[src/rtl/rs232_pkg.sv]
`default_nettype none
// ============================================================================
//  Module      : rs232_pkg
//  Description : Shared types and helpers for the RS232 receive/transmit
//                sequencers: FSM state encoding, default bit period and the
//                bit-period counter width helper.
//  Revision    : 1.0 - initial release
// ============================================================================
package rs232_pkg;

  // Default bit period: 50 MHz reference clock, 115200 baud.
  localparam int c_DEFAULT_BAUD_DIV = 434;

  // Receive FSM states, explicitly encoded in 3 bits.
  typedef enum logic [2:0] {
    ST_IDLE   = 3'd0,
    ST_START  = 3'd1,
    ST_DATA   = 3'd2,
    ST_PARITY = 3'd3,
    ST_STOP   = 3'd4,
    ST_BREAK  = 3'd5
  } rx_state_t;

  // Width of a counter that spans 0 .. div-1 (never narrower than 1 bit).
  function automatic int cnt_width(input int div);
    if (div <= 2) begin
      return 1;
    end
    return $clog2(div);
  endfunction

endpackage : rs232_pkg
`default_nettype wire

[src/rtl/rs232_bit_timer.sv]
`default_nettype none
// ============================================================================
//  Module      : rs232_bit_timer
//  Description : Free-running bit-period counter. Counts 0 .. BAUD_DIV-1 and
//                wraps; i_clr forces it back to 0. Flags the half-bit and
//                full-bit terminal counts so a sequencer can place its
//                mid-bit sample points.
//  Revision    : 1.0 - initial release
// ============================================================================
module rs232_bit_timer
  import rs232_pkg::*;
#(
  parameter int BAUD_DIV = c_DEFAULT_BAUD_DIV
) (
  input  logic clk_ref,
  input  logic rst,
  input  logic i_clr,
  output logic o_half,
  output logic o_full
);

  localparam int              c_CW      = cnt_width(BAUD_DIV);
  localparam logic [c_CW-1:0] c_HALF_TC = c_CW'(BAUD_DIV / 2 - 1);
  localparam logic [c_CW-1:0] c_FULL_TC = c_CW'(BAUD_DIV - 1);

  logic [c_CW-1:0] r_cnt;

  // Counter: cleared on request, otherwise increments and wraps at the full count.
  always_ff @(posedge clk_ref) begin
    if (rst || i_clr) begin
      r_cnt <= '0;
    end else if (r_cnt == c_FULL_TC) begin
      r_cnt <= '0;
    end else begin
      r_cnt <= r_cnt + c_CW'(1);
    end
  end

  assign o_half = (r_cnt == c_HALF_TC);
  assign o_full = (r_cnt == c_FULL_TC);

endmodule : rs232_bit_timer
`default_nettype wire

[src/rtl/rs232_rx_sequencer.sv]
`default_nettype none
// ============================================================================
//  Module      : rs232_rx_sequencer
//  Description : RS232 receive controller. Synchronises the serial line,
//                validates the start bit at mid-bit, emits exactly eight
//                one-cycle bit strobes per frame for the downstream serial
//                demux, checks optional parity and the stop bit, and reports
//                frame status with a copy of the received byte. A stop bit
//                read low parks the receiver in BREAK until the line rises.
//  Revision    : 1.0 - initial release
// ============================================================================
module rs232_rx_sequencer
  import rs232_pkg::*;
#(
  parameter int BAUD_DIV   = c_DEFAULT_BAUD_DIV,
  parameter bit PARITY_EN  = 1'b0,
  parameter bit PARITY_ODD = 1'b0
) (
  input  logic       clk_ref,
  input  logic       rst,
  input  logic       i_rx_en,
  input  logic       i_rx_di,
  output logic       o_rcpt_en,
  output logic       o_rcpt_di,
  output logic       o_busy,
  output logic       o_frame_done,
  output logic       o_frame_err,
  output logic       o_parity_err,
  output logic [7:0] o_byte_q,
  output logic       o_break_det
);

  // Line synchroniser (idle level is high, so it resets to 1).
  logic r_sync1;
  logic r_sync2;
  logic w_rx_s;

  // FSM.
  rx_state_t r_state;
  rx_state_t w_state_nxt;

  // Timer interface and per-state sample decodes.
  logic w_half;
  logic w_full;
  logic w_tmr_clr;
  logic w_smp_data;
  logic w_smp_par;
  logic w_smp_stop;

  // Frame datapath.
  logic [2:0] r_bit_idx;
  logic [7:0] r_shadow;
  logic       r_xor;
  logic       r_par_err;

  // Registered outputs.
  logic       r_rcpt_en;
  logic       r_rcpt_di;
  logic       r_frame_done;
  logic       r_frame_err;
  logic       r_parity_err;
  logic [7:0] r_byte_q;

  // Two-flop synchroniser for the asynchronous serial input.
  always_ff @(posedge clk_ref) begin
    if (rst) begin
      r_sync1 <= 1'b1;
      r_sync2 <= 1'b1;
    end else begin
      r_sync1 <= i_rx_di;
      r_sync2 <= r_sync1;
    end
  end

  assign w_rx_s = r_sync2;

  rs232_bit_timer #(
    .BAUD_DIV (BAUD_DIV)
  ) u_bit_timer (
    .clk_ref (clk_ref),
    .rst     (rst),
    .i_clr   (w_tmr_clr),
    .o_half  (w_half),
    .o_full  (w_full)
  );

  // State register.
  always_ff @(posedge clk_ref) begin
    if (rst) begin
      r_state <= ST_IDLE;
    end else begin
      r_state <= w_state_nxt;
    end
  end

  // Next-state logic: start validation at mid-bit, then one bit per period.
  always_comb begin
    w_state_nxt = r_state;
    case (r_state)
      ST_IDLE: begin
        if (i_rx_en && !w_rx_s) begin
          w_state_nxt = ST_START;
        end
      end
      ST_START: begin
        if (w_half) begin
          w_state_nxt = w_rx_s ? ST_IDLE : ST_DATA;
        end
      end
      ST_DATA: begin
        if (w_full && (r_bit_idx == 3'd7)) begin
          w_state_nxt = PARITY_EN ? ST_PARITY : ST_STOP;
        end
      end
      ST_PARITY: begin
        if (w_full) begin
          w_state_nxt = ST_STOP;
        end
      end
      ST_STOP: begin
        if (w_full) begin
          w_state_nxt = w_rx_s ? ST_IDLE : ST_BREAK;
        end
      end
      ST_BREAK: begin
        if (w_rx_s) begin
          w_state_nxt = ST_IDLE;
        end
      end
      default: begin
        w_state_nxt = ST_IDLE;
      end
    endcase
  end

  // Output decode: timer clearing and the per-state mid-bit sample strobes.
  always_comb begin
    w_tmr_clr  = 1'b0;
    w_smp_data = 1'b0;
    w_smp_par  = 1'b0;
    w_smp_stop = 1'b0;
    case (r_state)
      ST_IDLE:   w_tmr_clr  = 1'b1;
      ST_START:  w_tmr_clr  = w_half;   // realign so DATA starts counting from 0
      ST_DATA:   w_smp_data = w_full;
      ST_PARITY: w_smp_par  = w_full;
      ST_STOP:   w_smp_stop = w_full;
      ST_BREAK:  w_tmr_clr  = 1'b1;
      default:   w_tmr_clr  = 1'b1;
    endcase
  end

  // Frame datapath: bit strobes, byte shadow, parity accumulation and status.
  always_ff @(posedge clk_ref) begin
    if (rst) begin
      r_bit_idx    <= 3'd0;
      r_shadow     <= 8'h00;
      r_xor        <= 1'b0;
      r_par_err    <= 1'b0;
      r_rcpt_en    <= 1'b0;
      r_rcpt_di    <= 1'b0;
      r_frame_done <= 1'b0;
      r_frame_err  <= 1'b0;
      r_parity_err <= 1'b0;
      r_byte_q     <= 8'h00;
    end else begin
      r_rcpt_en    <= w_smp_data;
      r_frame_done <= w_smp_stop;

      if (r_state == ST_START) begin
        r_bit_idx <= 3'd0;
        r_xor     <= 1'b0;
        r_par_err <= 1'b0;
      end

      if (w_smp_data) begin
        r_rcpt_di           <= w_rx_s;
        r_shadow[r_bit_idx] <= w_rx_s;
        r_xor               <= r_xor ^ w_rx_s;
        r_bit_idx           <= r_bit_idx + 3'd1;
      end

      if (w_smp_par) begin
        r_par_err <= ((r_xor ^ w_rx_s) != PARITY_ODD);
      end

      if (w_smp_stop) begin
        r_byte_q     <= r_shadow;
        r_frame_err  <= ~w_rx_s;
        r_parity_err <= PARITY_EN && r_par_err;
      end
    end
  end

  assign o_rcpt_en    = r_rcpt_en;
  assign o_rcpt_di    = r_rcpt_di;
  assign o_frame_done = r_frame_done;
  assign o_frame_err  = r_frame_err;
  assign o_parity_err = r_parity_err;
  assign o_byte_q     = r_byte_q;
  assign o_busy       = (r_state != ST_IDLE);
  assign o_break_det  = (r_state == ST_BREAK);

endmodule : rs232_rx_sequencer
`default_nettype wire

[config.mk]
export PLATFORM = asap7
export DESIGN_NAME = rs232_rx_sequencer
export DESIGN_NICKNAME = d
export VERILOG_FILES = /design/src/rtl/rs232_pkg.sv /design/src/rtl/rs232_bit_timer.sv /design/src/rtl/rs232_rx_sequencer.sv
export SDC_FILE = /design/constraint.sdc
export NUM_CORES = 1
export LEC_CHECK = 0
export BUFFER_PORTS_ARGS = -buffer_cell BUFx2_ASAP7_75t_R
export CORE_MARGIN = 2.5
export CORE_UTILIZATION = 53
export CORNER = BC
export CTS_CLUSTER_DIAMETER = 30
export DETAILED_ROUTE_END_ITERATION = 10
export PLACE_DENSITY = 0.77
export SLEW_MARGIN = 0
export SYNTH_ARGS = -nofsm -noshare
export SYNTH_HDL_FRONTEND = slang
export SYNTH_SLANG_ARGS = --single-unit
[constraint.sdc]
# times in ps, capacitances in fF
create_clock -name clk_ref -period 184 [get_ports clk_ref]
set_input_delay 0 -clock clk_ref [delete_from_list [all_inputs] [get_ports clk_ref]]
set_output_delay 0 -clock clk_ref [all_outputs]
set_load 0.5 [all_outputs]
# == Word level (Yosys, flattened, before mapping) ==
# Cells that the tools add are included.
# op_classes
n_addsub,2
n_lt_le_gt_ge,2
eq_ne,14
mux,17
bitwise,1
reduce_logical,11
# op_table
cell,n
3-bit two-way mux,9
3-bit one-hot mux with 6 select lines,1
9-bit by 1-bit adder with 9-bit output (second input constant),1
3-bit equality test (second input constant),3
9-bit by 8-bit equality test with 1-bit output (second input constant),1
9-bit equality test (second input constant),1
8-bit bitwise mux,1
2-bit != test (second input constant),4
3-bit by 2-bit equality test with 1-bit output (second input constant),2
6-bit AND reduction,1
3-bit by 4-bit less-than comparator with 1-bit output (second input constant),1
2-bit by 1-bit != test with 1-bit output (second input constant),2
3-bit by 1-bit adder with 3-bit output (second input constant),1
1-bit demux with 3-bit select,1
3-bit by 1-bit equality test with 1-bit output (second input constant),1
3-bit by 1-bit >= comparator with 1-bit output (second input constant),1
1-bit logical AND,3
3-bit logical NOT,1
1-bit two-way mux,3
3-bit nonzero test,1
3-bit OR reduction,1
2-bit two-way mux,1
1-bit one-hot mux with 2 select lines,1
2-bit nonzero test,1
4 further kinds,4
# word_totals
ff_bits,37
inputBits,4
output_inout_bits,15
elab_cells,58

# == Longest topological paths before layout ==
# Gate-level depths: netlist (run 1).
# depth
word_depth,5
ltp_mapped,7
depth_no_buf,5

# == Modules after synthesis ==
# From an unflattened synthesis (run 1), not the netlist that was laid out.
# hier_totals
cells_unflattened,219
area_unflattened_um2,28.256
# modules_own_cells
mod,n_inst,cells_each,area_each_um2,seq_area_each_um2
rs232_rx_sequencer,1,162,20.427,8.165
rs232_bit_timer,1,57,7.829,2.624

# == Least setup slack after synthesis (run 1) ==
# No wires, ideal clock.
# synth_path
kind,flip-flop to flip-flop
startpoint,register u_bit_timer.r_cnt[1]
endpoint,"register r_byte_q[0], in the netlist o_byte_q[0]"
setup_time_ps,10.1
arrival_time_ps,189.9
path_slack_ps,-16.0
path_stages_with_launch,7
path_buffers,2
period_less_slack_ps,200.0
cell_sequence,DFFHQNx1 > NAND2x2 > OR5x1 > OR5x1 > BUFx6f > BUFx12f > OA211x2
# synth_via
elab_chain_cells,2
# synth_rtl
element,line_no,source
"start, declared",rs232_bit_timer.sv:26,logic [c_CW-1:0] r_cnt;
"start signal, assigned",rs232_bit_timer.sv:35,r_cnt <= r_cnt + c_CW'(1);
9-bit equality test,rs232_bit_timer.sv:40,assign o_full = (r_cnt == c_FULL_TC);
1-bit two-way mux,rs232_rx_sequencer.sv:142,case (r_state)
"end signal, assigned",rs232_rx_sequencer.sv:188,r_byte_q <= r_shadow;
"end, declared",rs232_rx_sequencer.sv:62,logic [7:0] r_byte_q;
# No other way between the ends.
# A chain may end at the register's enable or synchronous reset.

# == Worst setup path in the final report (run 1) ==
# layout_path
startpoint,register r_state[0]
endpoint,"register r_byte_q[4], in the netlist o_byte_q[4]"
# layout_via
elab_chain_cells,2
# layout_rtl
element,line_no,source
"start, declared",rs232_rx_sequencer.sv:39,rx_state_t r_state;
"start signal, assigned",rs232_rx_sequencer.sv:92,r_state <= w_state_nxt;
3-bit equality test,rs232_rx_sequencer.sv:142,
1-bit two-way mux,rs232_rx_sequencer.sv:142,
# No other way between the ends.

==> results.toml, run 1 <==
[status]
status = "finished, final reports clean"

[layout]
seq_area_um2 = 10.8
final_core_util_pct = 67.2
antenna_cells = 0
multiInputGateArea_um2 = 13.7
drive_gt1_share_pct = 38.5
layout.nets = 261
stdcell_count = 307
area_growth_pct = 17.4
fillers = 266

[floorplanning]
core_area_um2 = 48.1
die_x_um = 12.2
pin_count = 19
die_area_um2 = 149
chipHeight_um = 12.2
placementRows = 25
start_util_pct = 57.2

[placement]
place_ws_ps = -2.24
place.gp.congestion = 0.508
dp.cells = 294
numPortBuffers = 17
dp.final_hpwl_um = 344

[global_route]
grt_max_degree = 20
grt_pass1_vias = 1702
grt.overflow.total = 0
grt_pass1_wl_um = 775
gr-usage-all-layers_pct = 3.82

[timing]
fmax_ghz = 5.47
timing.final.crit_share_pct = 99.4
setup_ws_ps = 1.08
fin_skew_ps = 2.76
finalMaxSlewViolations = 0
tns_ps = 0
period_needed_ps = 183
finalSetupViolCount = 0
rsz0062_at_grt = "true"
hold_viol = 0
slew_headroom_pct = 86.6
worstMarginPinSlew_ps = 42.8

[synth]
synth_area_leaders = "DFFHQNx1, OA211x2, NAND2x1"
synth_top_cell_by_area = "DFFHQNx1"
synth_area_per_cell_um2 = 0.127
synth.distinct_cells = 33
seq_area_frac_synth_pct = 39.2
synth_cells = 216
yosysTopAreaCellShare_pct = 39.2
ys_ff_latch = 37
syn_area_um2 = 27.5
syn-num-nets = 220
ys_warn_count = 1

[worst_setup_path]
critical_path.top_delay_family = "simple AND/OR/NAND/NOR gates"
critPathKind = "reg -> reg"
crit_chain = "INVx1, OR3x1, OR5x1, BUFx6f, NAND2x1, OA211x2"
slowest_stage = "DFFHQNx1"
cp.arrival_ps = 213
critPathMaxFanout = 10
cp-start-kind = "register"
required_ps = 214
critPathCaptureType = "register"
slowest_delay_ps = 46
cp_num_buf_inv = 2

[clocking]
cts_made_buffers = 5
insertion_delay_ps = 38
clk_path_buf_depth = 2
post-cts-setup-buffers = 0
path_clk_slew_ps = 24
cts-root-buf = "BUFx2"
cts_sinks = 37
htree_levels = 2
cts_tree = "done"

[drt]
drc = 0
post_drt_wl_per_cell_um = 1.55
vias = 1887
postRouteAntennaNets = 0
dr.pass1.iters = 3
via_per_inst = 6.15
wl_um = 476
drt_iter0_markers = 41

[power]
p_leak_nw = 22.1
fin_total_pwr_mw = 0.596
max-vdd-ir-drop_v = 0.00322
p_per_area_nw_per_um2 = 18400

[job]
cap_violations = 0

[min_path]
worst_hold_path_type = "in -> reg"
[cell usage after synthesis]
cell	instances
OAI21x1	4
AND5x2	1
NOR2x1	8
BUFx12f	1
BUFx2	11
OA21x2	3
AND3x1	15
AOI21x1	2
AND5x1	2
NAND2x1	20
XOR2x2	2
OAI22x1	1
BUFx3	1
AO21x1	3
NAND3x1	2
OR3x1	6
AND4x1	8
TIELOx1	1
AOI221x1	1
OA211x2	16
AO22x1	2
BUFx6f	4
OR5x1	7
OR4x1	6
AND3x2	1
AOI211x1	3
NAND2x2	1
INVx1	34
DFFHQNx1	37
OR3x4	1
AOI22x1	1
OR2x2	6
AND2x2	5
[state kept, by name, indices dropped and copies added (netlist names), 3 cells and up]
register and flops:
u_bit_timer.r_cnt 9, o_byte_q 8, r_shadow 8, r_bit_idx 3
r_state 3
[final timing paths]
| path | slack [ps] | depth (start not counted) | startpoint | endpoint |
|---|---|---|---|---|
| worst max-delay path | 1 | 6 | r_state[0] | o_byte_q[4] |
| worst min-delay path | 3 | 4 | rst | r_sync1 |
| worst max register to register | 1 | 6 | r_state[0] | o_byte_q[4] |
| worst min register to register | 31 | 1 | r_sync1 | r_sync2 |
[final cells by class]
type / count / share of cell area [%]
inverters: 34 / 4.60
well taps: 50 / 4.51
flip-flops and latches: 37 / 33.5
repair buffers: 51 / 13.1
multi-input cells: 127 / 42.5
tie cells: 1 / 0.135
clock buffers: 7 / 1.71
[cells by family after synthesis]
family | share of synthesized area (%)
flip-flops | 39.2
AND/OR/NAND/NOR | 31.7
other | 0.159
buffers and inverters | 11.7
AO/OA/AOI/OAI | 16.1
XOR/XNOR | 1.17
[cell usage in the layout (no fill, tap or decap), drive strengths merged]
cell type / instances
AO22: 2
OR5: 7
AND5: 3
AOI221: 1
NAND3: 2
OA21: 3
DFFHQN: 37
OAI22: 1
AND2: 5
NOR2: 8
OAI21: 4
AND4: 8
AND3: 16
AOI211: 3
OR2: 6
NAND2: 21
BUF: 58
OR3: 7
OR4: 6
XOR2: 2
AOI21: 2
OA211: 16
INV: 34
TIELO: 1
AO21: 3
AOI22: 1
[what timing repair did]
action                     CTS  global route
resized for setup            2             2
cloned                       1             0
hold endpoints to repair     9             0
pin swaps                    1             1
hold buffers                 6             0
setup endpoints to repair    6            25
[metrics by stage]
stage	hold slack, ps	cell area [µm²]
floorplan	4.55	27.5
global placement	16.2	31.1
detailed placement	16.2	31.1
CTS	2.13	32.4
global route	1.62	32.3
finish	2.90	32.3
[where the power goes]
group	switching (mW)	internal [mW]	leakage [nW]
registers	0.00638	0.312	6.14
clock network	0.0957	0.0567	0.348
logic	0.0647	0.0599	15.6
total	0.167	0.429	22.1
[tightest hold or removal path, stage by stage]
cell and delay (ps):
BUFx2 10, BUFx2 15, OR2x2 16, BUFx2 12
[layer usage]
metal | GRT usage [%] | vias up | routed length, µm
M3 | 7.00 | 76 | 225
M2 | 9.21 | 977 | 210
M4 | 1.22 | 16 | 32
M5 | 1.09 | 0 | 8
M7 | 0 | - | 0
M1 | - | 818 | -
M6 | 0 | 0 | 0
No activity file was read; power rests on OpenSTA's default activity.
==> inputs of run 2 (changes only) <==
--- a/config.mk
+++ b/config.mk
@@ -7,11 +7,10 @@
 export LEC_CHECK = 0
 export BUFFER_PORTS_ARGS = -buffer_cell BUFx2_ASAP7_75t_R
 export CORE_MARGIN = 2.5
-export CORE_UTILIZATION = 53
+export CORE_UTILIZATION = 30
 export CORNER = BC
 export CTS_CLUSTER_DIAMETER = 30
 export DETAILED_ROUTE_END_ITERATION = 10
-export PLACE_DENSITY = 0.77
 export SLEW_MARGIN = 0
 export SYNTH_ARGS = -nofsm -noshare
 export SYNTH_HDL_FRONTEND = slang
==> results.toml, run 2 (synthesized netlist as in run 1, its figures left out) <==
[worst_setup_path]
required_ps = 215
cp.arrival_ps = 219
rr_worst_depth = 5
rr_startpoint = "u_bit_timer.r_cnt[0]"
r2r_slack_ps = -4
r2r_end = "o_frame_err"
critPathCaptureType = "register"
critPathKind = "reg -> reg"
cp-start-kind = "register"
critPathMaxFanout = 19

[drt]
dr.pass1.iters = 4
vias = 1879
drc = 0
postRouteAntennaNets = 0
via_per_inst = 5.68
drt_iter0_markers = 90
post_drt_wl_per_cell_um = 1.45
wl_um = 479

[floorplanning]
core_area_um2 = 87.2
start_util_pct = 31.5
chipHeight_um = 14.6
die_area_um2 = 212
pin_count = 19
die_x_um = 14.6
placementRows = 34

[placement]
place.gp.congestion = 0.538
numPortBuffers = 17
dp.final_hpwl_um = 355
place_ws_ps = -2.60

[global_route]
grt_pass1_vias = 1708
grt.overflow.total = 0
gr-usage-all-layers_pct = 2.69
grt_max_degree = 20
grt_pass1_wl_um = 769

[clocking]
path_clk_slew_ps = 26
htree_levels = 2
insertion_delay_ps = 39
cts-root-buf = "BUFx2"
cts_made_buffers = 5
cts_tree = "done"
clk_path_buf_depth = 2
cts_sinks = 37

[layout]
antenna_cells = 0
layout.nets = 266
final_cell_mix = "DFFHQNx1, INVx1, BUFx3, BUFx2, NAND2x1"
drive_gt1_share_pct = 39.2
area_growth_pct = 20.8
seq_area_um2 = 10.8
multiInputGateArea_um2 = 13.5
final_common_cell = "DFFHQNx1"
largest_register_ffs = 9
largest_register = "u_bit_timer.r_cnt"
fillers = 443
final_core_util_pct = 38.1

[timing]
holdWs_ps = 3.44
slew_headroom_pct = 87.4
fin_skew_ps = 3.16
rsz0062_at_grt = "true"
worstMarginPinSlew_ps = 40.4
setup_ws_ps = -3.57
timing.final.crit_share_pct = 102
tns_ps = -27.0
finalMaxSlewViolations = 0
finalSetupViolCount = 13
period_needed_ps = 188
hold_viol = 0
fmax_ghz = 5.33

[min_path]
worstHoldPathCells = 4
worstHoldStart = "rst"
worst_hold_path_type = "in -> reg"
hold_path_end = "r_sync1"

[power]
p_per_area_nw_per_um2 = 18400
fin_total_pwr_mw = 0.612
p_leak_nw = 23.0
max-vdd-ir-drop_v = 0.00335

[job]
cap_violations = 0

[status]
failed_checks = "negative setup slack"
status = "finished, violations left"
run 2: cell types whose count changed in the layout (fill, tap and decap cells not counted), sizes merged:
cell	previous run	this run
INV	34	35
BUF	58	63
run 2: metrics by stage:
stage | instances | area, µm²
6_report | 331 | 33.2
5_1_grt | 331 | 33.2
4_1_cts | 331 | 33.2
3_5_place_dp | 316 | 31.9
3_3_place_gp | 316 | 31.9
2_1_floorplan | 216 | 27.5
run 2: cell type report:
type                    count  share of cell area, %
clock inverters             1                  0.219
clock buffers               7                   1.67
flip-flops and latches     37                   32.5
inverters                  34                   4.47
multi-input cells         127                   40.7
well taps                  68                   5.96
tie cells                   1                  0.132
repair buffers             56                   14.3
run 2: report_power, final:
part           switching (mW)  internal [mW]
Clock                   0.102         0.0596
Sequential            0.00597          0.313
Combinational          0.0671         0.0642
run 2: worst max-delay path by stage:
stage	startpoint	end	slack (ps)	cells after the start
floorplan	u_bit_timer.r_cnt[1]	u_bit_timer.r_cnt[8]	-9	5
global placement	u_bit_timer.r_cnt[0]	r_shadow[6]	-2	5
detailed placement	u_bit_timer.r_cnt[1]	o_byte_q[3]	-3	6
CTS	u_bit_timer.r_cnt[0]	r_shadow[3]	-2	6
global route	u_bit_timer.r_cnt[1]	o_frame_err	-7	6
finish	u_bit_timer.r_cnt[0]	o_frame_err	-4	5
run 2: critical path, stage by stage (launching register included):
cell,delay (ps)
DFFHQNx1,51
OR5x1,38
OR5x1,35
BUFx6f,18
NAND2x1,11
OA211x2,20
run 2: routing by layer:
metal / track usage (%) / share of wire (%) / wire, µm / up-vias
M1: - / - / - / 830
M2: 6.35 / 46 / 218 / 969
M3: 4.89 / 46 / 219 / 69
M4: 1.22 / 6.5 / 31 / 11
M5: 0.623 / 2.1 / 10 / 0
M6: 0 / 0 / 0 / 0
M7: 0 / 0 / 0 / -
run 2: timing repair:
action | in CTS | in global routing
hold buffers | 5 | 0
endpoints found under the setup margin | 13 | 23
setup buffers | 2 | 0
pin swaps | 0 | 1
gates resized for setup | 0 | 2
hold endpoints to repair | 9 | 0
gates cloned | 0 | 0
==> inputs of run 3 (changes only) <==
--- a/config.mk
+++ b/config.mk
@@ -6,11 +6,13 @@
 export NUM_CORES = 1
 export LEC_CHECK = 0
 export BUFFER_PORTS_ARGS = -buffer_cell BUFx2_ASAP7_75t_R
+export CAP_MARGIN = 20
 export CORE_MARGIN = 2.5
 export CORE_UTILIZATION = 30
 export CORNER = BC
 export CTS_CLUSTER_DIAMETER = 30
 export DETAILED_ROUTE_END_ITERATION = 10
+export SETUP_SLACK_MARGIN = 30.0
 export SLEW_MARGIN = 0
 export SYNTH_ARGS = -nofsm -noshare
 export SYNTH_HDL_FRONTEND = slang
==> results.toml, run 3 (synthesized netlist as in run 1, its figures left out) <==
[status]
status = "finished, violations left"
failed_checks = "negative setup slack"

[floorplanning]
placementRows = 34
die_area_um2 = 212
chipHeight_um = 14.6
pin_count = 19
core_area_um2 = 87.2
start_util_pct = 31.5
die_x_um = 14.6

[min_path]
worstHoldPathCells = 5
worstHoldStart = "i_rx_di"
hold_path_end = "r_sync1"
worst_hold_path_type = "in -> reg"

[layout]
area_growth_pct = 26.6
final_common_cell = "DFFHQNx1"
stdcell_count = 339
layout.nets = 274
final_cell_mix = "DFFHQNx1, BUFx3, INVx1, BUFx2, NAND2x1"
largest_register_ffs = 9
largest_register = "u_bit_timer.r_cnt"
multiInputGateArea_um2 = 14.2
drive_gt1_share_pct = 43.5
seq_area_um2 = 10.8
fillers = 442
final_core_util_pct = 39.9
antenna_cells = 0

[global_route]
grt.overflow.total = 0
grt_max_degree = 20
grt_pass1_vias = 1819
gr-usage-all-layers_pct = 2.79
grt_pass1_wl_um = 797

[placement]
place_ws_ps = -3.20
dp.cells = 316
numPortBuffers = 17
place.gp.congestion = 0.534
dp.final_hpwl_um = 357

[timing]
fmax_ghz = 5.37
timing.final.crit_share_pct = 101
finalMaxSlewViolations = 0
worstMarginPinSlew_ps = 43.6
slew_headroom_pct = 86.4
fin_skew_ps = 4.10
finalSetupViolCount = 13
rsz0062_at_grt = "true"
period_needed_ps = 186
holdWs_ps = 5.47
hold_viol = 0
setup_ws_ps = -2.36

[worst_setup_path]
cp.arrival_ps = 220
r2r_slack_ps = -2
rr_worst_depth = 6
critPathKind = "reg -> reg"
rr_startpoint = "u_bit_timer.r_cnt[2]"
critPathCaptureType = "register"
r2r_end = "o_frame_err"
required_ps = 217
cp-start-kind = "register"
critPathMaxFanout = 19

[drt]
vias = 1971
wl_um = 500
drt_iter0_markers = 44
drc = 0
postRouteAntennaNets = 0
dr.pass1.iters = 2
via_per_inst = 5.81
post_drt_wl_per_cell_um = 1.47

[clocking]
htree_levels = 2
insertion_delay_ps = 41
cts_sinks = 37
cts-root-buf = "BUFx2"
path_clk_slew_ps = 30
cts_made_buffers = 5
clk_path_buf_depth = 2
cts_tree = "done"

[power]
p_leak_nw = 25.1
fin_total_pwr_mw = 0.619
max-vdd-ir-drop_v = 0.00427
p_per_area_nw_per_um2 = 17800

[job]
cap_violations = 0
==> run 3: cell types whose count changed in the layout (fill, tap and decap cells not counted), sizes merged <==
cell	change
BUF	+5
INV	+2
AND3	+1
==> run 3: critical path, cell delays in order (launching register included) <==
cell and delay (ps):
DFFHQNx2 52, NAND2x2 8, OR5x1 29, OR5x1 35
BUFx6f 19, NAND2x1 10, OA211x2 20
==> run 3: how the worst max path moves through the flow <==
stage	startpoint	slack, ps	cells past startpoint	to
5_1_grt	u_bit_timer.r_cnt[2]	-7	6	r_shadow[2]
4_1_cts	u_bit_timer.r_cnt[1]	-0.007	6	o_frame_err
6_report	u_bit_timer.r_cnt[2]	-2	6	o_frame_err
3_3_place_gp	u_bit_timer.r_cnt[1]	-3	5	r_shadow[5]
3_5_place_dp	u_bit_timer.r_cnt[1]	-3	5	r_shadow[6]
2_1_floorplan	u_bit_timer.r_cnt[1]	-9	5	u_bit_timer.r_cnt[8]
==> run 3: final cells by class <==
cell class                      instances  area share (%)
Tap cell                               68            5.70
Sequential cell                        37            31.1
Clock inverter                          3           0.754
Inverter                               34            4.40
Timing Repair Buffer                   63            16.0
Multi-Input combinational cell        128            40.8
Tie cell                                1           0.126
Clock buffer                            5            1.05
==> run 3: what timing repair did <==
item	4_1_cts	5_1_grt
cloned	0	1
hold buffers	6	0
setup endpoints to repair	36	36
pin swaps	8	8
hold endpoints to repair	9	0
resized for setup	10	7
setup buffers	5	3
==> run 3: per-stage QoR <==
| stage | TNS, ps | instance area (µm²) |
|---|---|---|
| global route | -86.0 | 34.8 |
| detailed placement | -22.0 | 32.0 |
| floorplan | -110 | 27.7 |
| finish | -13.8 | 34.8 |
| CTS | -0.00672 | 34.1 |
| global placement | -12.4 | 32.0 |
==> run 3: report_power, final <==
part           leakage (nW)  switching, mW  internal, mW
Clock                 0.413          0.117        0.0487
Combinational          18.5         0.0682        0.0662
Sequential             6.18        0.00659         0.313
Total                  25.1          0.191         0.428
==> run 3: layer usage <==
metal,vias up,routed length [µm],GRT usage (%)
M4,14,32,1.19
M2,1046,220,6.26
M1,847,-,-
M7,-,0,0
M3,64,236,5.41
M6,0,0,0
M5,0,11,0.680
